<file path="src/rtl/piano_pkg.sv">
// Shared types and constants for the piano song sequencer.
package piano_pkg;

  // Note codes as stored in the RAM word and driven on play_note.
  typedef enum logic [1:0] {
    NOTE_NONE = 2'b00,
    NOTE_DO   = 2'b01,
    NOTE_RE   = 2'b10,
    NOTE_MI   = 2'b11
  } note_e;

  // Sequencer control states.
  typedef enum logic [2:0] {
    ST_IDLE       = 3'd0,
    ST_REC_WAIT   = 3'd1,
    ST_REC_HOLD   = 3'd2,
    ST_REC_WRITE  = 3'd3,
    ST_PLAY_FETCH = 3'd4,
    ST_PLAY_LOAD  = 3'd5,
    ST_PLAY_WAIT  = 3'd6,
    ST_PLAY_SOUND = 3'd7
  } state_e;

  // RAM word layout at the default 13-bit time width: {note, start, duration}.
  localparam int unsigned WORD_NOTE_HI  = 27;
  localparam int unsigned WORD_NOTE_LO  = 26;
  localparam int unsigned WORD_START_HI = 25;
  localparam int unsigned WORD_START_LO = 13;
  localparam int unsigned WORD_DUR_HI   = 12;
  localparam int unsigned WORD_DUR_LO   = 0;

  // Key bits are [2] do, [1] re, [0] mi; do wins over re wins over mi.
  function automatic note_e key_to_note(input logic [2:0] keys);
    note_e n;
    n = NOTE_NONE;
    if (keys[2])      n = NOTE_DO;
    else if (keys[1]) n = NOTE_RE;
    else if (keys[0]) n = NOTE_MI;
    return n;
  endfunction

  // Level of the single key that corresponds to a latched note.
  function automatic logic note_key_held(input note_e note, input logic [2:0] keys);
    logic held;
    held = 1'b0;
    case (note)
      NOTE_DO: held = keys[2];
      NOTE_RE: held = keys[1];
      NOTE_MI: held = keys[0];
      default: held = 1'b0;
    endcase
    return held;
  endfunction

endpackage

</file>
<file path="src/rtl/song_timer.sv">
// Song timer: counts ticks while enabled, clears on session start,
// saturates at all-ones.
module song_timer #(
  parameter int unsigned TIME_W = 13
) (
  input  logic              i_clk,
  input  logic              i_rst,
  input  logic              i_clear,
  input  logic              i_enable,
  input  logic              i_tick,
  output logic [TIME_W-1:0] o_time
);

  logic [TIME_W-1:0] r_time;

  // Tick counter with clear priority and saturation.
  always_ff @(posedge i_clk or posedge i_rst) begin
    if (i_rst) begin
      r_time <= '0;
    end else if (i_clear) begin
      r_time <= '0;
    end else if (i_enable && i_tick && (r_time != '1)) begin
      r_time <= r_time + TIME_W'(1);
    end
  end

  assign o_time = r_time;

endmodule

</file>
<file path="src/rtl/song_sequencer.sv">
// Record/playback controller for the note RAM. Records {note, start, duration}
// entries against the song timer and replays them in order.
module song_sequencer
  import piano_pkg::*;
#(
  parameter int unsigned ADDR_W = 13,
  parameter int unsigned TIME_W = 13
) (
  input  logic                  clock,
  input  logic                  reset,
  input  logic                  tick,
  input  logic                  mode,
  input  logic                  start,
  input  logic                  stop,
  input  logic [2:0]            key_down,
  output logic [ADDR_W-1:0]     ram_addr,
  output logic                  ram_wren,
  output logic [2+2*TIME_W-1:0] ram_wdata,
  input  logic [2+2*TIME_W-1:0] ram_q,
  output logic [1:0]            play_note,
  output logic                  busy,
  output logic [ADDR_W-1:0]     entry_count,
  output logic                  full
);

  localparam int unsigned WORD_W = 2 + 2*TIME_W;
  localparam logic [ADDR_W-1:0] ENTRY_MAX = '1;

  state_e              r_state;
  state_e              w_state_next;

  logic [TIME_W-1:0]   w_time;
  logic                w_start_go;
  logic                w_timer_en;

  // Record-side latches
  note_e               r_note;
  logic [TIME_W-1:0]   r_start_time;
  logic [TIME_W-1:0]   w_duration;
  logic                w_any_key;
  logic                w_held;

  // Play-side registers
  note_e               r_cur_note;
  logic [TIME_W-1:0]   r_cur_start;
  logic [TIME_W-1:0]   r_cur_dur;
  logic [TIME_W-1:0]   r_remain;
  logic [ADDR_W-1:0]   r_idx;
  logic [ADDR_W-1:0]   w_idx_inc;
  logic                w_last;
  logic                w_at_start;

  // Registered outputs and their next values
  logic [ADDR_W-1:0]   r_ram_addr,    w_ram_addr_next;
  logic                r_ram_wren,    w_ram_wren_next;
  logic [WORD_W-1:0]   r_ram_wdata,   w_ram_wdata_next;
  note_e               r_play_note,   w_play_note_next;
  logic                r_busy,        w_busy_next;
  logic [ADDR_W-1:0]   r_entry_count, w_entry_count_next;
  logic                r_full;
  logic [ADDR_W-1:0]   w_idx_next;

  assign w_start_go = (r_state == ST_IDLE) && start && !stop;
  assign w_timer_en = (r_state != ST_IDLE);

  song_timer #(.TIME_W(TIME_W)) u_timer (
    .i_clk    (clock),
    .i_rst    (reset),
    .i_clear  (w_start_go),
    .i_enable (w_timer_en),
    .i_tick   (tick),
    .o_time   (w_time)
  );

  assign w_any_key  = |key_down;
  assign w_held     = note_key_held(r_note, key_down);
  assign w_duration = w_time - r_start_time;
  assign w_idx_inc  = r_idx + ADDR_W'(1);
  assign w_last     = (w_idx_inc == r_entry_count);
  assign w_at_start = (w_time >= r_cur_start);

  // State register.
  always_ff @(posedge clock or posedge reset) begin
    if (reset) r_state <= ST_IDLE;
    else       r_state <= w_state_next;
  end

  // Next-state logic; stop overrides everything, including start.
  always_comb begin
    w_state_next = r_state;
    if (stop) begin
      w_state_next = ST_IDLE;
    end else begin
      case (r_state)
        ST_IDLE: begin
          if (start) begin
            if (!mode)                      w_state_next = ST_REC_WAIT;
            else if (r_entry_count != '0)   w_state_next = ST_PLAY_FETCH;
          end
        end
        ST_REC_WAIT:   if (w_any_key && !r_full) w_state_next = ST_REC_HOLD;
        ST_REC_HOLD:   if (!w_held)              w_state_next = ST_REC_WRITE;
        ST_REC_WRITE:  w_state_next = ST_REC_WAIT;
        ST_PLAY_FETCH: w_state_next = ST_PLAY_LOAD;
        ST_PLAY_LOAD:  w_state_next = ST_PLAY_WAIT;
        ST_PLAY_WAIT: begin
          if (w_at_start) begin
            if (r_cur_dur != '0) w_state_next = ST_PLAY_SOUND;
            else                 w_state_next = w_last ? ST_IDLE : ST_PLAY_FETCH;
          end
        end
        ST_PLAY_SOUND: begin
          // Leaving on the tick that takes remain from 1 to 0 keeps the
          // note length exact instead of adding an idle cycle at zero.
          if (tick && (r_remain == TIME_W'(1)))
            w_state_next = w_last ? ST_IDLE : ST_PLAY_FETCH;
        end
        default: w_state_next = ST_IDLE;
      endcase
    end
  end

  // Output and datapath next values, derived from the upcoming state so
  // every output can be registered without adding latency.
  always_comb begin
    w_ram_addr_next    = r_ram_addr;
    w_ram_wdata_next   = r_ram_wdata;
    w_ram_wren_next    = 1'b0;
    w_play_note_next   = NOTE_NONE;
    w_busy_next        = (w_state_next != ST_IDLE);
    w_idx_next         = r_idx;
    w_entry_count_next = r_entry_count;

    if (r_state == ST_REC_WRITE)
      w_entry_count_next = r_entry_count + ADDR_W'(1);
    else if (w_start_go && !mode)
      w_entry_count_next = '0;

    if (w_state_next == ST_PLAY_FETCH)
      w_idx_next = (r_state == ST_IDLE) ? '0 : w_idx_inc;

    case (w_state_next)
      ST_REC_WRITE: begin
        w_ram_wren_next  = 1'b1;
        w_ram_addr_next  = r_entry_count;
        w_ram_wdata_next = {r_note, r_start_time, w_duration};
      end
      ST_PLAY_FETCH: w_ram_addr_next  = w_idx_next;
      ST_PLAY_SOUND: w_play_note_next = r_cur_note;
      default: ;
    endcase
  end

  // Registered outputs and counters.
  always_ff @(posedge clock or posedge reset) begin
    if (reset) begin
      r_ram_addr    <= '0;
      r_ram_wren    <= 1'b0;
      r_ram_wdata   <= '0;
      r_play_note   <= NOTE_NONE;
      r_busy        <= 1'b0;
      r_entry_count <= '0;
      r_full        <= 1'b0;
      r_idx         <= '0;
    end else begin
      r_ram_addr    <= w_ram_addr_next;
      r_ram_wren    <= w_ram_wren_next;
      r_ram_wdata   <= w_ram_wdata_next;
      r_play_note   <= w_play_note_next;
      r_busy        <= w_busy_next;
      r_entry_count <= w_entry_count_next;
      r_full        <= (w_entry_count_next == ENTRY_MAX);
      r_idx         <= w_idx_next;
    end
  end

  // Record latches, fetched entry and playback countdown.
  always_ff @(posedge clock or posedge reset) begin
    if (reset) begin
      r_note       <= NOTE_NONE;
      r_start_time <= '0;
      r_cur_note   <= NOTE_NONE;
      r_cur_start  <= '0;
      r_cur_dur    <= '0;
      r_remain     <= '0;
    end else begin
      if ((r_state == ST_REC_WAIT) && (w_state_next == ST_REC_HOLD)) begin
        r_note       <= key_to_note(key_down);
        r_start_time <= w_time;
      end
      if (r_state == ST_PLAY_LOAD) begin
        r_cur_note  <= note_e'(ram_q[WORD_W-1 -: 2]);
        r_cur_start <= ram_q[2*TIME_W-1 -: TIME_W];
        r_cur_dur   <= ram_q[TIME_W-1:0];
      end
      if ((r_state == ST_PLAY_WAIT) && (w_state_next == ST_PLAY_SOUND))
        r_remain <= r_cur_dur;
      else if ((r_state == ST_PLAY_SOUND) && tick)
        r_remain <= r_remain - TIME_W'(1);
    end
  end

  assign ram_addr    = r_ram_addr;
  assign ram_wren    = r_ram_wren;
  assign ram_wdata   = r_ram_wdata;
  assign play_note   = r_play_note;
  assign busy        = r_busy;
  assign entry_count = r_entry_count;
  assign full        = r_full;

endmodule

</file>
<file path="config.mk">
export PLATFORM = asap7
export DESIGN_NAME = song_sequencer
export DESIGN_NICKNAME = d
export VERILOG_FILES = /design/src/rtl/piano_pkg.sv /design/src/rtl/song_timer.sv /design/src/rtl/song_sequencer.sv
export SDC_FILE = /design/constraint.sdc
export NUM_CORES = 1
export LEC_CHECK = 0
export BUFFER_PORTS_ARGS = -buffer_cell BUFx2_ASAP7_75t_R
export CAP_MARGIN = 20
export CORE_MARGIN = 1.2
export CORE_UTILIZATION = 54
export CORNER = TC
export DETAILED_ROUTE_END_ITERATION = 8
export GPL_ROUTABILITY_DRIVEN = 0
export PLACE_DENSITY = 0.91
export SLEW_MARGIN = 20
export SYNTH_ARGS = -nofsm -noshare
export SYNTH_HDL_FRONTEND = slang
export SYNTH_SLANG_ARGS = --single-unit
</file>
<file path="constraint.sdc">
# times in ps, capacitances in fF
create_clock -name clock -period 550 [get_ports clock]
set_input_delay 137.5 -clock clock [delete_from_list [all_inputs] [get_ports clock]]
set_output_delay 137.5 -clock clock [all_outputs]
set_load 2 [all_outputs]
</file>
<file path="asap7_excerpts/config.mk">
# From asap7/config.mk (excerpt)
# The design's config.mk overrides what is set with ?=.
export DONT_USE_CELLS          = *x1p*_ASAP7* *xp*_ASAP7*
export DONT_USE_CELLS          += SDF* ICG*
export IO_PLACER_H             ?= M4
export IO_PLACER_V             ?= M5
export MIN_ROUTING_LAYER       ?= M2
export MIN_CLK_ROUTING_LAYER   ?= M4
export MAX_ROUTING_LAYER       ?= M7
</file>
<file path="asap7_excerpts/tech.lef">
# From asap7/lef/asap7_tech_1x_201209.lef (excerpt)
LAYER M2
  TYPE ROUTING ;
  DIRECTION HORIZONTAL ;
  WIDTH 0.018 ;
  PITCH 0.045 0.036 ;
END M2
LAYER M3
  TYPE ROUTING ;
  DIRECTION VERTICAL ;
  PITCH 0.036 ;
  WIDTH 0.018 ;
END M3
LAYER M4
  TYPE ROUTING ;
  DIRECTION HORIZONTAL ;
  PITCH 0.048 ;
  WIDTH 0.024 ;
END M4
LAYER M5
  TYPE ROUTING ;
  DIRECTION VERTICAL ;
  PITCH 0.048 ;
  WIDTH 0.024 ;
END M5
LAYER M6
  TYPE ROUTING ;
  DIRECTION HORIZONTAL ;
  PITCH 0.064 ;
  WIDTH 0.032 ;
END M6
LAYER M7
  TYPE ROUTING ;
  DIRECTION VERTICAL ;
  PITCH 0.064 ;
  WIDTH 0.032 ;
  TYPE ROUTING ;
  DIRECTION VERTICAL ;
END M7
# From asap7/lef/asap7sc7p5t_28_R_1x_220121a.lef (excerpt)
SITE asap7sc7p5t
  CLASS CORE ;
  SIZE 0.054 BY 0.270 ;
END asap7sc7p5t
</file>
<file path="asap7_excerpts/setRC.tcl">
# From asap7/setRC.tcl (excerpt)
# Resistance in kohm and capacitance in fF, per um of wire. Final timing uses extracted values instead.
set_layer_rc -layer M2 -resistance 4.62311E-02 -capacitance 1.84542E-01
set_layer_rc -layer M3 -resistance 3.63251E-02 -capacitance 1.53955E-01
set_layer_rc -layer M4 -resistance 2.03083E-02 -capacitance 1.89434E-01
set_layer_rc -layer M5 -resistance 1.93005E-02 -capacitance 1.71593E-01
set_layer_rc -layer M6 -resistance 1.18619E-02 -capacitance 1.76146E-01
set_layer_rc -layer M7 -resistance 1.25311E-02 -capacitance 1.47030E-01
set_wire_rc -signal -resistance 3.23151E-02 -capacitance 1.73323E-01
set_wire_rc -clock -resistance 5.13971E-02 -capacitance 1.44549E-01
</file>
<file path="asap7_excerpts/cells.lib">
/* Excerpt of the cell library that the flow read, with its values unchanged. Cells: for some kinds
   of gate, the type with the most total area after synthesis of run 1. It also covers part of the
   worst setup path after synthesis of run 1. Some of that path's arcs have their delay table, in
   full. Of an arc's conditions, only those that set its delay on the path are kept. The other
   tables are samples, cut to their first index points. Units and nominal conditions, the same in
   each file, are given once. Other cells, attributes and tables are omitted. */
/* asap7/lib/NLDM/asap7sc7p5t_INVBUF_RVT_TT_nldm_220122.lib.gz */
library (asap7sc7p5t_INVBUF_RVT_TT_nldm_211120) {
  delay_model : table_lookup;
  capacitive_load_unit (1,ff);
  leakage_power_unit : "1pW";
  time_unit : "1ps";
  voltage_unit : "1V";
  nom_temperature : 25;
  nom_voltage : 0.7;
  operating_conditions (PVT_0P7V_25C) {
    process : 1;
    temperature : 25;
    voltage : 0.7;
  }
  lu_table_template (delay_template_7x7_x1) {
    variable_1 : input_net_transition;
    variable_2 : total_output_net_capacitance;
  }
  cell (INVx1_ASAP7_75t_R) {
    area : 0.04374;
    leakage_power () {
      value : 51.1588;
    }
    pin (Y) {
      direction : output;
      function : "!A";
      max_capacitance : 46.08;
      timing () {
        related_pin : "A";
        timing_sense : negative_unate;
        timing_type : combinational;
        cell_fall (delay_template_7x7_x1) {
          index_1 ("5, 10, 20, 40, 80, 160, 320");
          index_2 ("0.72, 1.44, 2.88, 5.76, 11.52, 23.04, 46.08");
          values ( \
            "6.00518, 8.39622, 13.0781, 22.4237, 41.1426, 78.379, 153.031", \
            "7.71302, 10.1596, 14.8368, 24.1492, 42.761, 80.0613, 154.617", \
            "10.1061, 13.3743, 18.4017, 27.697, 46.399, 83.5346, 158.105", \
            "13.269, 17.8226, 24.5832, 35.049, 53.655, 90.7296, 165.181", \
            "17.3575, 23.7179, 33.1966, 47.1425, 68.0362, 105.158, 179.514", \
            "22.5185, 31.2389, 44.3655, 63.7283, 92.1292, 134.491, 208.906", \
            "28.6074, 40.4989, 58.5851, 85.3283, 124.678, 182.428, 267.697" \
          );
        }
      }
    }
    pin (A) {
      direction : input;
      capacitance : 0.619928;
    }
  }
}
/* asap7/lib/NLDM/asap7sc7p5t_OA_RVT_TT_nldm_211120.lib.gz */
library (asap7sc7p5t_OA_RVT_TT_nldm_211120) {
  cell (OA21x2_ASAP7_75t_R) {
    area : 0.10206;
    leakage_power () {
      value : 177.822;
    }
    pin (Y) {
      direction : output;
      function : "(A1 * B) + (A2 * B)";
      max_capacitance : 92.16;
    }
    pin (A1) {
      direction : input;
      capacitance : 0.554684;
    }
    pin (A2) {
      direction : input;
      capacitance : 0.584891;
    }
    pin (B) {
      direction : input;
      capacitance : 0.572654;
    }
  }
}
/* asap7/lib/NLDM/asap7sc7p5t_SEQ_RVT_TT_nldm_220123.lib */
library (asap7sc7p5t_SEQ_RVT_TT_nldm_220123) {
  lu_table_template (delay_template_7x7) {
    variable_1 : input_net_transition;
    variable_2 : total_output_net_capacitance;
  }
  power_lut_template (passive_power_template_7x1) {
    variable_1 : input_transition_time;
  }
  cell (DFFASRHQNx1_ASAP7_75t_R) {
    area : 0.37908;
    leakage_power () {
      value : 288.555;
    }
    pin (QN) {
      direction : output;
      function : "IQN";
      max_capacitance : 46.08;
      timing () {
        related_pin : "CLK";
        timing_sense : non_unate;
        timing_type : rising_edge;
        cell_fall (delay_template_7x7) {
          index_1 ("5, 10, 20, 40, 80, 160, 320");
          index_2 ("0.72, 1.44, 2.88, 5.76, 11.52, 23.04, 46.08");
          values ( \
            "52.3163, 58.133, 67.2161, 80.6453, 102.26, 141.037, 216.121", \
            "54.0278, 59.8579, 68.9454, 82.3745, 103.994, 142.767, 217.848", \
            "57.3852, 63.2169, 72.3062, 85.7377, 107.359, 146.133, 221.215", \
            "63.0432, 68.8819, 77.9739, 91.4094, 113.046, 151.79, 226.828", \
            "71.2421, 77.1001, 86.1947, 99.6339, 121.274, 160.028, 235.072", \
            "82.509, 88.3227, 97.4044, 110.844, 132.466, 171.227, 246.26", \
            "97.6352, 103.419, 112.47, 125.896, 147.549, 186.348, 261.403" \
          );
        }
      }
    }
    pin (CLK) {
      direction : input;
      capacitance : 0.462899;
      internal_power () {
        when : "(!D * !RESETN * !SETN * !QN)";
        rise_power (passive_power_template_7x1) {
          index_1 ("5, 10, 20");
          values ( \
            "0.267014, 0.264108, 0.259228" \
          );
        }
      }
    }
    pin (D) {
      direction : input;
      capacitance : 0.561679;
    }
    pin (RESETN) {
      direction : input;
      capacitance : 0.73979;
    }
    pin (SETN) {
      direction : input;
      capacitance : 1.07945;
    }
    ff (IQN,IQNN) {
      clear : "!SETN";
      clocked_on : "CLK";
      next_state : "!D";
      preset : "!RESETN";
    }
  }
}
/* asap7/lib/NLDM/asap7sc7p5t_SIMPLE_RVT_TT_nldm_211120.lib.gz */
library (asap7sc7p5t_SIMPLE_RVT_TT_nldm_211120) {
  lu_table_template (delay_template_7x7_x1) {
    variable_1 : input_net_transition;
    variable_2 : total_output_net_capacitance;
  }
  cell (FAx1_ASAP7_75t_R) {
    area : 0.20412;
    pin (CON) {
      direction : output;
      function : "(!A * !B) + (!A * !CI) + (!B * !CI)";
      max_capacitance : 46.08;
      timing () {
        related_pin : "CI";
        timing_sense : negative_unate;
        timing_type : combinational;
        when : "(!A * B)";
        cell_rise (delay_template_7x7_x1) {
          index_1 ("5, 10, 20, 40, 80, 160, 320");
          index_2 ("0.72, 1.44, 2.88, 5.76, 11.52, 23.04, 46.08");
          values ( \
            "18.5292, 24.3588, 35.7799, 58.4032, 103.493, 193.529, 373.62", \
            "20.0723, 25.8776, 37.3081, 60.1437, 105.255, 195.299, 375.353", \
            "23.0903, 28.9828, 40.3977, 63.193, 108.287, 198.24, 378.392", \
            "29.4827, 35.5839, 47.0042, 69.6555, 114.823, 204.723, 384.704", \
            "38.4409, 46.6601, 60.2238, 83.0802, 127.573, 217.715, 398.184", \
            "50.8361, 61.5532, 79.7082, 108.747, 155.583, 244.996, 424.536", \
            "67.4513, 81.5754, 105.874, 144.815, 205.82, 300.854, 479.231" \
          );
        }
      }
    }
    pin (SN) {
      direction : output;
      function : "(A * B * !CI) + (A * !B * CI) + (!A * B * CI) + (!A * !B * !CI)";
      max_capacitance : 46.08;
    }
    pin (A) {
      direction : input;
      capacitance : 1.82696;
    }
    pin (B) {
      direction : input;
      capacitance : 1.99671;
    }
    pin (CI) {
      direction : input;
      capacitance : 1.49446;
    }
  }
  cell (XNOR2x2_ASAP7_75t_R) {
    area : 0.16038;
    leakage_power () {
      value : 236.537;
    }
    pin (Y) {
      direction : output;
      function : "(A * B) + (!A * !B)";
      max_capacitance : 92.16;
    }
    pin (A) {
      direction : input;
      capacitance : 0.972655;
    }
    pin (B) {
      direction : input;
      capacitance : 0.940348;
    }
  }
}
</file>
# Cells and area after synthesis of run 1, for the excerpt's cell types
# lib_cell count area_um2
set synth_cells_by_type {}
lappend synth_cells_by_type {DFFASRHQNx1 144 54.588}
lappend synth_cells_by_type {XNOR2x2 61 9.783}
lappend synth_cells_by_type {OA21x2 73 7.450}
lappend synth_cells_by_type {INVx1 116 5.074}
lappend synth_cells_by_type {FAx1 5 1.021}
lappend synth_cells_by_type {{other types (35)} 418 42.195}
lappend synth_cells_by_type {{all cells} 817 120.110}

# Worst setup path after synthesis of run 1, arc by arc
# OpenSTA, ideal clock, no wires.
dict set report synth_path_start {
  path_kind {register to register}
  launch_clock_arrival_ps 0.0
}
# lib_cell pins edges input_slew_ps load_cap_fF arc_delay_ps
set synth_arcs {}
lappend synth_arcs {DFFASRHQNx1 {CLK -> QN} {rise -> fall} 0.0 3.02 66.1}
lappend synth_arcs {INVx1 {A -> Y} {fall -> rise} 39.1 3.73 31.4}
lappend synth_arcs {NOR2x1 {B -> Y} {rise -> fall} 40.3 1.49 19.9}
lappend synth_arcs {FAx1 {CI -> CON} {fall -> rise} 23.6 0.62 23.4}
lappend synth_arcs {INVx1 {A -> Y} {rise -> fall} 40.2 2.45 22.6}
lappend synth_arcs {MAJx2 {C -> Y} {fall -> fall} 25.4 0.96 31.8}
lappend synth_arcs {MAJx2 {C -> Y} {fall -> fall} 11.6 1.49 29.3}
lappend synth_arcs {FAx1 {CI -> CON} {fall -> rise} 12.5 0.62 20.0}
lappend synth_arcs {INVx1 {A -> Y} {rise -> fall} 41.1 1.49 18.2}
lappend synth_arcs {FAx1 {CI -> CON} {fall -> rise} 19.9 1.58 30.1}
lappend synth_arcs {INVx1 {A -> Y} {rise -> fall} 55.5 1.49 20.4}
lappend synth_arcs {FAx1 {CI -> CON} {fall -> rise} 22.7 1.90 33.5}
lappend synth_arcs {MAJx2 {C -> Y} {rise -> rise} 60.9 0.96 33.2}
lappend synth_arcs {MAJx2 {C -> Y} {rise -> rise} 11.7 1.93 26.1}
lappend synth_arcs {MAJx2 {C -> Y} {rise -> rise} 15.7 0.96 24.6}
lappend synth_arcs {MAJx2 {C -> Y} {rise -> rise} 11.7 0.94 23.5}
lappend synth_arcs {XNOR2x2 {B -> Y} {rise -> fall} 11.7 0.54 33.8}
lappend synth_arcs {AND3x1 {C -> Y} {fall -> fall} 9.0 1.13 18.2}
lappend synth_arcs {AOI21x1 {B -> Y} {fall -> rise} 11.2 0.56 11.5}
dict set report synth_path_end {
  arrival_ps 517.5
  t_required_ps 525.9
  slack_ps 8.4
}

==> impl_metrics.toml, run 1 <==
[status]
outcome = "complete, no violations"

[route]
detail_route.wl_per_cell_um = 1.90
dr.pass1.iters = 4
num_vias = 8245
drc = 0
viasPerCell = 7.01
drt_wl_total_um = 2230
ant_nets = 0
drtIter0Drc = 265

[placement]
dpl.cell_count = 1142
place_hpwl_um = 1660
place_ws_ps = 18.6
placement.io_buffers = 95
placed_area_um2 = 135

[synthesis]
synth.distinct_cells = 40
ys_warn_count = 1
synthTopCellsByCount = "DFFASRHQNx1, INVx1, OA21x2"
synthAdderAreaFrac_pct = 2.49
synth_compound_area_share_pct = 17.9
synth_top_cells_by_area = "DFFASRHQNx1, XNOR2x2, OA21x2"
yosysSeqAreaShare_pct = 45.4
synth_comb_area_leader = "simple AND/OR/NAND/NOR gates"
postSynth.asyncResetShare_pct = 100
syn_inst = 817
synth_top_area_share_pct = 45.4
yosys.area_share.simple_pct = 18.1
syn_area_um2 = 120
synth.ff_latch_count = 144
synth_xor_area_share_pct = 9.25
synth_most_common_cell = "DFFASRHQNx1"
avgSynthCellArea_um2 = 0.147
synth_ff_type = "DFFASRHQNx1"
synth_largest_area_cell = "DFFASRHQNx1"

[job]
max_cap_viol_count = 0

[worst_setup_path]
required_ps = 611
crit_end = "ram_wdata[11]$_DFFE_PP0P_"
rr_startpoint = "u_timer.o_time[0]$_DFFE_PP0P_"
path_cells = "INVx2 -> NOR2x1 -> FAx1 -> INVx1 -> MAJx2 -> MAJx2 -> FAx1 -> INVx1 -> FAx1 -> INVx1 -> FAx1 -> MAJx2 -> MAJx2 -> MAJx2 -> MAJx2 -> XNOR2x2 -> AND3x1 -> AOI21x1"
path_class = "reg2reg"
r2r_cells = 18
startpoint = "u_timer.o_time[0]$_DFFE_PP0P_"
r2r_setup_slack_ps = 12
reg2reg_to = "ram_wdata[11]$_DFFE_PP0P_"
start_kind = "flip-flop"
cp_slowest_cell = "DFFASRHQNx1"
crit_family = "adder cells"
arrival_ps = 599
crit_buf_inv = 4
cp_slowest_stage_delay_ps = 66
cp_max_fo = 2
worstSetupEndpointType = "flip-flop"
path_common_cell = "MAJx2"
crit_cells = 18

[clocking]
cts_tree = "done"
cts_buffers = 17
cts.sinks = 144
ctsRootBufferMaster = "BUFx4"
htreeDepth = 4
postCtsHoldBufs = 0
clkLatencyLatePin_ps = 87
path_clk_slew_ps = 16
cts_buffer_depth = 2

[sta]
final_hold_viol_count = 0
relSlewSlack_pct = 31.8
timing.hold.ws_ps = 57.8
max_freq_mhz = 1860
tightest_slew_ps = 218
setup_slack_ps = 11.9
period_needed_ps = 538
report.final.slew_viol_count = 0
final-setup-viol-count = 0
min_period_over_period_pct = 97.8
rsz0062_at_grt = "yes"
finClkSkew_ps = 7.44

[cells_and_area]
final-seq-area_um2 = 54.6
final_core_util_pct = 64.9
postLayoutCellArea_um2 = 140
nFillCells = 1028
antennaDiodeCount = 0
layout.nets = 1097
multi_input_area_um2 = 57.4
layout.cells.non_filler = 1176
area_growth_pct = 16.9
drive_above_1_share_pct = 33.7

[floorplan]
die_x_um = 17.3
coreArea_um2 = 217
start_util_pct = 55.5
fp.dieArea_um2 = 300
die_h_um = 17.3
num_rows = 54
ios = 96

[grt]
grt_usage_pct = 9.13
grt_pass1_vias = 7404
grt_overflow = 0
grt_max_degree = 76
grt_first_pass_wirelength_um = 3620

[power_and_ir_drop]
peakVddDrop_v = 0.00342
leakagePower_nw = 105
power_density_nw_per_um2 = 9800

[hold_path]
hp-class = "reg2reg"
-- final cells by class --
type	instances	share of cell area, %
inverters	117	3.70
repair buffers	113	6.14
flip-flops and latches	144	38.9
clock inverters	10	0.644
tie cells	144	4.48
well taps	108	2.24
clock buffers	22	3.06
multi-input cells	518	40.9
-- timing repair --
item                                    CTS  global route
endpoints found under the setup margin    0             1
setup buffers                             0             2
hold endpoints to repair                  0             0
resized for setup                         0             1
-- worst register-to-register path: cells and delay by family, from the launching register on --
| kind | cells | stage delay [ps] |
|---|---|---|
| adders and majority gates | 10 | 285 |
| DFF | 1 | 66 |
| AOI/OAI and AO/OA | 1 | 13 |
| and+or+nand+nor | 2 | 34 |
| buffers and inverters | 4 | 82 |
| xor gates and xnor gates | 1 | 34 |
-- through the flow --
step / setup TNS (ps) / total power [W]
4_1_cts: 0 / 0.00138
6_report: 0 / 0.00138
3_3_place_gp: 0 / 0.00107
3_5_place_dp: 0 / 0.00108
2_1_floorplan: 0 / 0.000983
5_1_grt: -5.12 / 0.00142
-- placed cells by master, fill, tap and decap left out, types with 4 or more instances in the layout --
cell type / synthesis / layout
BUFx2: 30 / 95
OAI22x1: 5 / 5
OR3x1: 24 / 24
OA211x2: 10 / 10
DFFASRHQNx1: 144 / 144
BUFx10: 0 / 19
XOR2x2: 5 / 5
AND4x1: 15 / 15
AO21x1: 43 / 43
INVx3: 0 / 4
AND5x1: 4 / 4
OA21x2: 73 / 73
AO221x1: 6 / 6
OR4x1: 9 / 9
OR2x2: 11 / 11
NOR2x1: 33 / 33
FAx1: 5 / 5
MAJx2: 15 / 15
XNOR2x2: 61 / 61
TIEHIx1: 1 / 144
AOI221x1: 10 / 10
AOI21x1: 27 / 27
BUFx3: 4 / 17
AND3x1: 54 / 54
INVx1: 116 / 114
NAND2x1: 55 / 55
AND2x2: 29 / 29
-- worst min-delay path by stage --
stage | start | end | slack (ps) | cells past startpoint
after floorplan | ram_wdata[0]$_DFFE_PP0P_ | ram_wdata[0]$_DFFE_PP0P_ | 56 | 1
after detailed placement | ram_wdata[14]$_DFFE_PP0P_ | ram_wdata[14]$_DFFE_PP0P_ | 59 | 1
after global routing | ram_wdata[16]$_DFFE_PP0P_ | ram_wdata[16]$_DFFE_PP0P_ | 60 | 1
after global placement | ram_wdata[16]$_DFFE_PP0P_ | ram_wdata[16]$_DFFE_PP0P_ | 58 | 1
after CTS | ram_wdata[14]$_DFFE_PP0P_ | ram_wdata[14]$_DFFE_PP0P_ | 58 | 1
final | ram_wdata[22]$_DFFE_PP0P_ | ram_wdata[22]$_DFFE_PP0P_ | 58 | 1
-- flip-flops by register name, summed over array words and instances (netlist names) --
name	cells
r_note	2
ram_wren	1
ram_addr	13
r_idx	13
ram_wdata	28
full	1
r_start_time	13
r_cur_dur	13
r_state	3
r_cur_note	2
busy	1
r_cur_start	13
entry_count	13
play_note	2
u_timer.o_time	13
r_remain	13
-- cells by family (layout without fill, tap and decap cells) --
group | count (synthesis) | after routing
buffers and inverters | 154 | 262
and+or+nand+nor | 240 | 240
DFF | 144 | 144
AOI/OAI and AO/OA | 189 | 189
other | 1 | 144
xor gates and xnor gates | 69 | 69
adders and majority gates | 20 | 20
-- report_power, final --
group | total, W | switching [W] | internal (W)
clock network | 0.000297 | 0.000128 | 0.000169
registers | 0.000528 | 0.000104 | 0.000424
logic | 0.000551 | 0.000257 | 0.000295
-- per-layer routing --
| layer | vias up | track usage (%) | routed length [µm] |
|---|---|---|---|
| M3 | 607 | 17.6 | 1080 |
| M2 | 4514 | 22.2 | 816 |
| M1 | 3045 | - | - |
| M4 | 79 | 3.04 | 279 |
| M6 | 0 | 0 | 0 |
| M7 | - | 0 | 0 |
| M5 | 0 | 2.22 | 62 |
No activity file was read; power rests on OpenSTA's default activity.
==> inputs of run 2 (changes only) <==
CELL_PAD_IN_SITES_DETAIL_PLACEMENT = 0   (was unset)
CELL_PAD_IN_SITES_GLOBAL_PLACEMENT = 1   (was unset)
CORE_UTILIZATION = 44   (was 54)
==> run 2 against run 1 <==
Net effect:
- power fell by 0.60%
- register-to-register slack improved by 10 ps
- final cell count up 1.1%
- global-route usage decreased by 1.3 points
- worst setup slack better by 10 ps
- combinational power is 0.7% lower
- worst hold slack worse by 0.060 ps
- flip-flop and latch count unchanged
- clock-buffer cell count increased by 1
- critical path type unchanged
- largest power group unchanged
- highest routed layer unchanged
==> impl_metrics.toml, run 2 (same netlist as run 1, synthesis figures left out) <==
[route]
ant_nets = 0
drt-m2-wl_um = 930
detail_route.wl_per_cell_um = 1.92
num_vias = 7994
routed.top_layer = "M5"
drc = 0
dr_wl_m4_um = 210
m3WireLength_um = 1090
drt_wl_total_um = 2290
viasPerCell = 6.72
dr.pass1.iters = 4
drtIter0Drc = 250

[cells_and_area]
area_growth_pct = 17.2
postLayoutCellArea_um2 = 141
layout.nets = 1100
drive_above_1_share_pct = 33.7
nFillCells = 1361
multi_input_area_um2 = 57.4
final_core_util_pct = 52.8
final_cell_mix = "DFFASRHQNx1, TIEHIx1, INVx1, BUFx2, OA21x2"
antennaDiodeCount = 0
largest_reg_flops = 28
final-seq-area_um2 = 54.6

[floorplan]
fp.dieArea_um2 = 358
ios = 96
coreArea_um2 = 267
start_util_pct = 45.0
die_x_um = 18.9
num_rows = 60
die_h_um = 18.9

[placement]
placed_area_um2 = 136
place_ws_ps = 20.6
placement.io_buffers = 95
place_hpwl_um = 1730

[hold_path]
hold_path_depth = 1
min-delay-start = "ram_wdata[15]$_DFFE_PP0P_"
hp-class = "reg2reg"
hold_end = "ram_wdata[15]$_DFFE_PP0P_"

[sta]
period_needed_ps = 528
rsz0062_at_grt = "no"
tightest_slew_ps = 220
final-setup-viol-count = 0
max_freq_mhz = 1890
setup_slack_ps = 22.2
final_hold_viol_count = 0
relSlewSlack_pct = 31.3
tns_ps = 0
finClkSkew_ps = 6.67
report.final.slew_viol_count = 0
min_period_over_period_pct = 96.0
timing.hold.ws_ps = 57.7

[clocking]
cts.sinks = 144
htreeDepth = 4
cts_buffers = 17
clkLatencyLatePin_ps = 85
cts_tree = "done"
ctsRootBufferMaster = "BUFx4"
path_clk_slew_ps = 16
cts_buffer_depth = 2

[worst_setup_path]
arrival_ps = 588
cp_max_fo = 2
worstSetupEndpointType = "flip-flop"
rr_startpoint = "u_timer.o_time[0]$_DFFE_PP0P_"
required_ps = 610
r2r_setup_slack_ps = 22
r2r_cells = 18
start_kind = "flip-flop"
path_class = "reg2reg"
reg2reg_to = "ram_wdata[11]$_DFFE_PP0P_"

[power_and_ir_drop]
leakagePower_nw = 105
peakVddDrop_v = 0.00326
power_density_nw_per_um2 = 9720

[job]
max_cap_viol_count = 0

[grt]
grt_first_pass_wirelength_um = 3690
grt_overflow = 0
grt_max_degree = 70
grt_pass1_vias = 7385
grt_usage_pct = 7.80

[status]
outcome = "complete, no violations"
## run 2: cell types whose count changed in the layout (fill, tap and decap cells not counted)
cell and change:
INVx6 -1, INVx4 -1, BUFx10 -1, INVx1 +1, INVx2 -1, BUFx8 +1
INVx5 -1, BUFx3 +4
## run 2: how the worst max path moves through the flow
stage	cells past startpoint	end	from	slack (ps)
floorplan	18	ram_wdata[11]$_DFFE_PP0P_	u_timer.o_time[0]$_DFFE_PP0P_	8
global placement	18	ram_wdata[11]$_DFFE_PP0P_	u_timer.o_time[0]$_DFFE_PP0P_	23
detailed placement	18	ram_wdata[11]$_DFFE_PP0P_	u_timer.o_time[0]$_DFFE_PP0P_	21
CTS	18	ram_wdata[11]$_DFFE_PP0P_	u_timer.o_time[0]$_DFFE_PP0P_	21
global route	18	ram_wdata[11]$_DFFE_PP0P_	u_timer.o_time[0]$_DFFE_PP0P_	0.7
finish	18	ram_wdata[11]$_DFFE_PP0P_	u_timer.o_time[0]$_DFFE_PP0P_	22
## run 2: per-stage QoR
step	std cells	power, W
floorplan	960	0.000983
CTS	1187	0.00137
global placement	1157	0.00107
finish	1189	0.00137
global route	1189	0.00142
detailed placement	1157	0.00108
## run 2: area by class of cell
class | instances | share of cell area (%)
multi-input combinational | 518 | 40.8
sequential | 144 | 38.8
timing repair buffer | 116 | 6.22
tie | 144 | 4.47
inverter | 117 | 3.68
clock buffer | 23 | 3.18
tap | 120 | 2.49
clock inverter | 7 | 0.425
## run 2: metal layers
layer	vias up	global-route usage (%)
M7	-	0
M6	0	0
M5	0	1.69
M4	58	2.58
M3	423	15.0
M2	4464	19.1
M1	3049	-
## run 2: repair_timing
action,4_1_cts,5_1_grt
gates resized for setup,0,0
hold buffers,0,0
setup buffers,0,2
endpoints found under the setup margin,0,1
## run 2: power by group
group / switching [W] / leakage, nW / internal [W] / total [W]
Clock: 0.000121 / 7.29 / 0.000172 / 0.000293
Combinational: 0.000252 / 72.8 / 0.000295 / 0.000547
Sequential: 0.000104 / 24.6 / 0.000424 / 0.000528
## run 2: worst max-delay path, stage by stage (launching register included)
cell and delay, ps:
DFFASRHQNx1 60, INVx1 19, NOR2x1 17, FAx1 23
INVx1 22, MAJx2 32, MAJx2 29, FAx1 21
INVx1 20, FAx1 30, INVx1 22, FAx1 34
MAJx2 34, MAJx2 27, MAJx2 25, MAJx2 24
XNOR2x2 34, AND3x1 18, AOI21x1 12
==> inputs of run 3 (changes only) <==
ABC_AREA = 1   (was unset)
CORE_UTILIZATION = 43   (was 44)
PLACE_DENSITY = 0.9   (was 0.91)
==> run 3 against run 2 <==
Net effect:
- maximum frequency down 0.30%
- register-to-register slack worse by 2 ps
- cell area up 6.1%
- sequential share of layout area down 2.2 points
- first-iteration DRC count down 19%
- utilization down 1.8 points
- largest cell class unchanged
==> impl_metrics.toml, run 3 <==
[synthesis]
synth_most_common_cell = "INVx1"
synth_top_cells_by_area = "DFFASRHQNx1, NOR2x1, AO21x1"
yosysSeqAreaShare_pct = 42.4
ys_warn_count = 1
synth_largest_area_cell = "DFFASRHQNx1"
synth.distinct_cells = 36
postSynth.asyncResetShare_pct = 100
avgSynthCellArea_um2 = 0.133
synth_ff_type = "DFFASRHQNx1"
synth_top_area_share_pct = 42.4
synthTopCellsByCount = "INVx1, DFFASRHQNx1, NOR2x1"
syn_area_um2 = 129
syn_inst = 970
synth.ff_latch_count = 144

[sta]
report.final.slew_viol_count = 0
rsz0062_at_grt = "no"
tns_ps = 0
max_freq_mhz = 1890
relSlewSlack_pct = 27.3
finClkSkew_ps = 7.42
final-setup-viol-count = 0
tightest_slew_ps = 233
min_period_over_period_pct = 96.2
period_needed_ps = 529
final_hold_viol_count = 0

[cells_and_area]
final-seq-area_um2 = 54.6
drive_above_1_share_pct = 22.0
multi_input_area_um2 = 64.2
antennaDiodeCount = 0
postLayoutCellArea_um2 = 149
layout.cells.non_filler = 1346
final_common_cell = "INVx1"
area_growth_pct = 16.1
largest_reg_flops = 28
layout.nets = 1250
final_cell_mix = "INVx1, DFFASRHQNx1, TIEHIx1, NOR2x1, AO21x1"
nFillCells = 1552

[grt]
grt_overflow = 0
grt_pass1_vias = 8042
grt_usage_pct = 7.85
grt_max_degree = 87
grt_first_pass_wirelength_um = 3930

[clocking]
cts_setup_buffers = 0
cts.sinks = 144
cts_buffer_depth = 2
postCtsHoldBufs = 0
cts_resized = 0
path_clk_slew_ps = 15
clkLatencyLatePin_ps = 88
ctsRootBufferMaster = "BUFx4"
htreeDepth = 4
cts_tree = "done"
cts_buffers = 17

[power_and_ir_drop]
peakVddDrop_v = 0.00321
leakagePower_nw = 111
report.power.total_w = 0.00140
power_density_nw_per_um2 = 9400

[floorplan]
die_x_um = 19.7
num_rows = 63
fp.dieArea_um2 = 388
ios = 96
start_util_pct = 43.9
coreArea_um2 = 293
die_h_um = 19.7

[route]
viasPerCell = 6.41
drt_wl_total_um = 2410
drtIter0Drc = 202
num_vias = 8626
drc = 0
detail_route.wl_per_cell_um = 1.79
dr.pass1.iters = 5
ant_nets = 0

[worst_setup_path]
arrival_ps = 595
cp_max_fo = 14
start_kind = "flip-flop"
path_class = "reg2reg"
worstSetupEndpointType = "flip-flop"
required_ps = 616

[placement]
placed_area_um2 = 144
place_hpwl_um = 1870
dpl.cell_count = 1315
placement.io_buffers = 95

[hold_path]
hp-class = "reg2reg"

[job]
max_cap_viol_count = 0

[status]
outcome = "complete, no violations"
## run 3: cell count changes in the layout (fill, tap and decap cells not counted), sizes merged, moves of 30 or more
cell | before | now
OAI21 | 2 | 32
INV | 124 | 171
NOR2 | 33 | 146
XNOR2 | 64 | 10
XOR2 | 5 | 37
OA21 | 73 | 21
AO21 | 43 | 118
## run 3: layout make-up
type,count,share of cell area [%]
Timing Repair Buffer,110,5.61
Inverter,164,4.89
Clock inverter,7,0.410
Clock buffer,24,2.91
Tap cell,126,2.46
Multi-Input combinational cell,627,43.0
Tie cell,144,4.22
Sequential cell,144,36.5
## run 3: final timing paths
| path | from | to | slack (ps) | cells after the start |
|---|---|---|---|---|
| setup / recovery | r_idx[0]$_DFF_PP0_ | ram_addr[2]$_DFFE_PP0P_ | 21 | 14 |
| hold / removal | ram_wdata[23]$_DFFE_PP0P_ | ram_wdata[23]$_DFFE_PP0P_ | 69 | 2 |
| setup reg to reg | r_idx[0]$_DFF_PP0_ | ram_addr[2]$_DFFE_PP0P_ | 21 | 14 |
| hold reg to reg | ram_wdata[23]$_DFFE_PP0P_ | ram_wdata[23]$_DFFE_PP0P_ | 69 | 2 |
| max in group asynchronous | reset | r_cur_start[7]$_DFFE_PP0P_ | 329 | 3 |
| min in group asynchronous | reset | ram_wdata[23]$_DFFE_PP0P_ | 89 | 2 |
## run 3: report_power, final
| part | total [W] | internal [W] | switching, W |
|---|---|---|---|
| Combinational | 0.000676 | 0.000308 | 0.000368 |
| Sequential | 0.000441 | 0.000360 | 0.0000802 |
| Clock | 0.000288 | 0.000165 | 0.000122 |
## run 3: critical path, stage by stage (launching register included)
cell and delay, ps:
DFFASRHQNx1 79, NOR2x2 34, NAND2x2 36, NOR3x1 32, XOR2x2 44, XOR2x2 29
NAND3x1 19, OAI21x1 14, AOI21x1 35, INVx2 39, NAND2x2 26, NAND2x2 42
INVx5 36, NAND2x1 17, NAND2x1 13
## run 3: cells by family after synthesis
logic type / synth area share [%]
buffers and inverters: 7.63
AOI/OAI and AO/OA: 16.3
other: 0.0340
xor gates and xnor gates: 5.86
adders and majority gates: 1.30
and+or+nand+nor: 26.5
DFF: 42.4
## run 3: per-layer routing
| metal | GRT usage, % | vias up | routed length (µm) |
|---|---|---|---|
| M7 | 0 | - | 0 |
| M6 | 0 | 0 | 0 |
| M4 | 2.89 | 68 | 210 |
| M3 | 15.3 | 426 | 1160 |
| M5 | 2.02 | 0 | 64 |
| M2 | 18.3 | 4748 | 977 |
| M1 | - | 3384 | - |
## run 3: metrics by stage
step / hold WS [ps] / utilization (%) / setup slack [ps]
global placement: 69.7 / 49.3 / 26.7
floorplan: 67.7 / - / 22.8
CTS: 66.0 / 51.0 / 13.8
finish: 69.2 / 51.0 / 20.6
detailed placement: 69.6 / 49.3 / 13.6
global route: 63.5 / 51.0 / 1.75
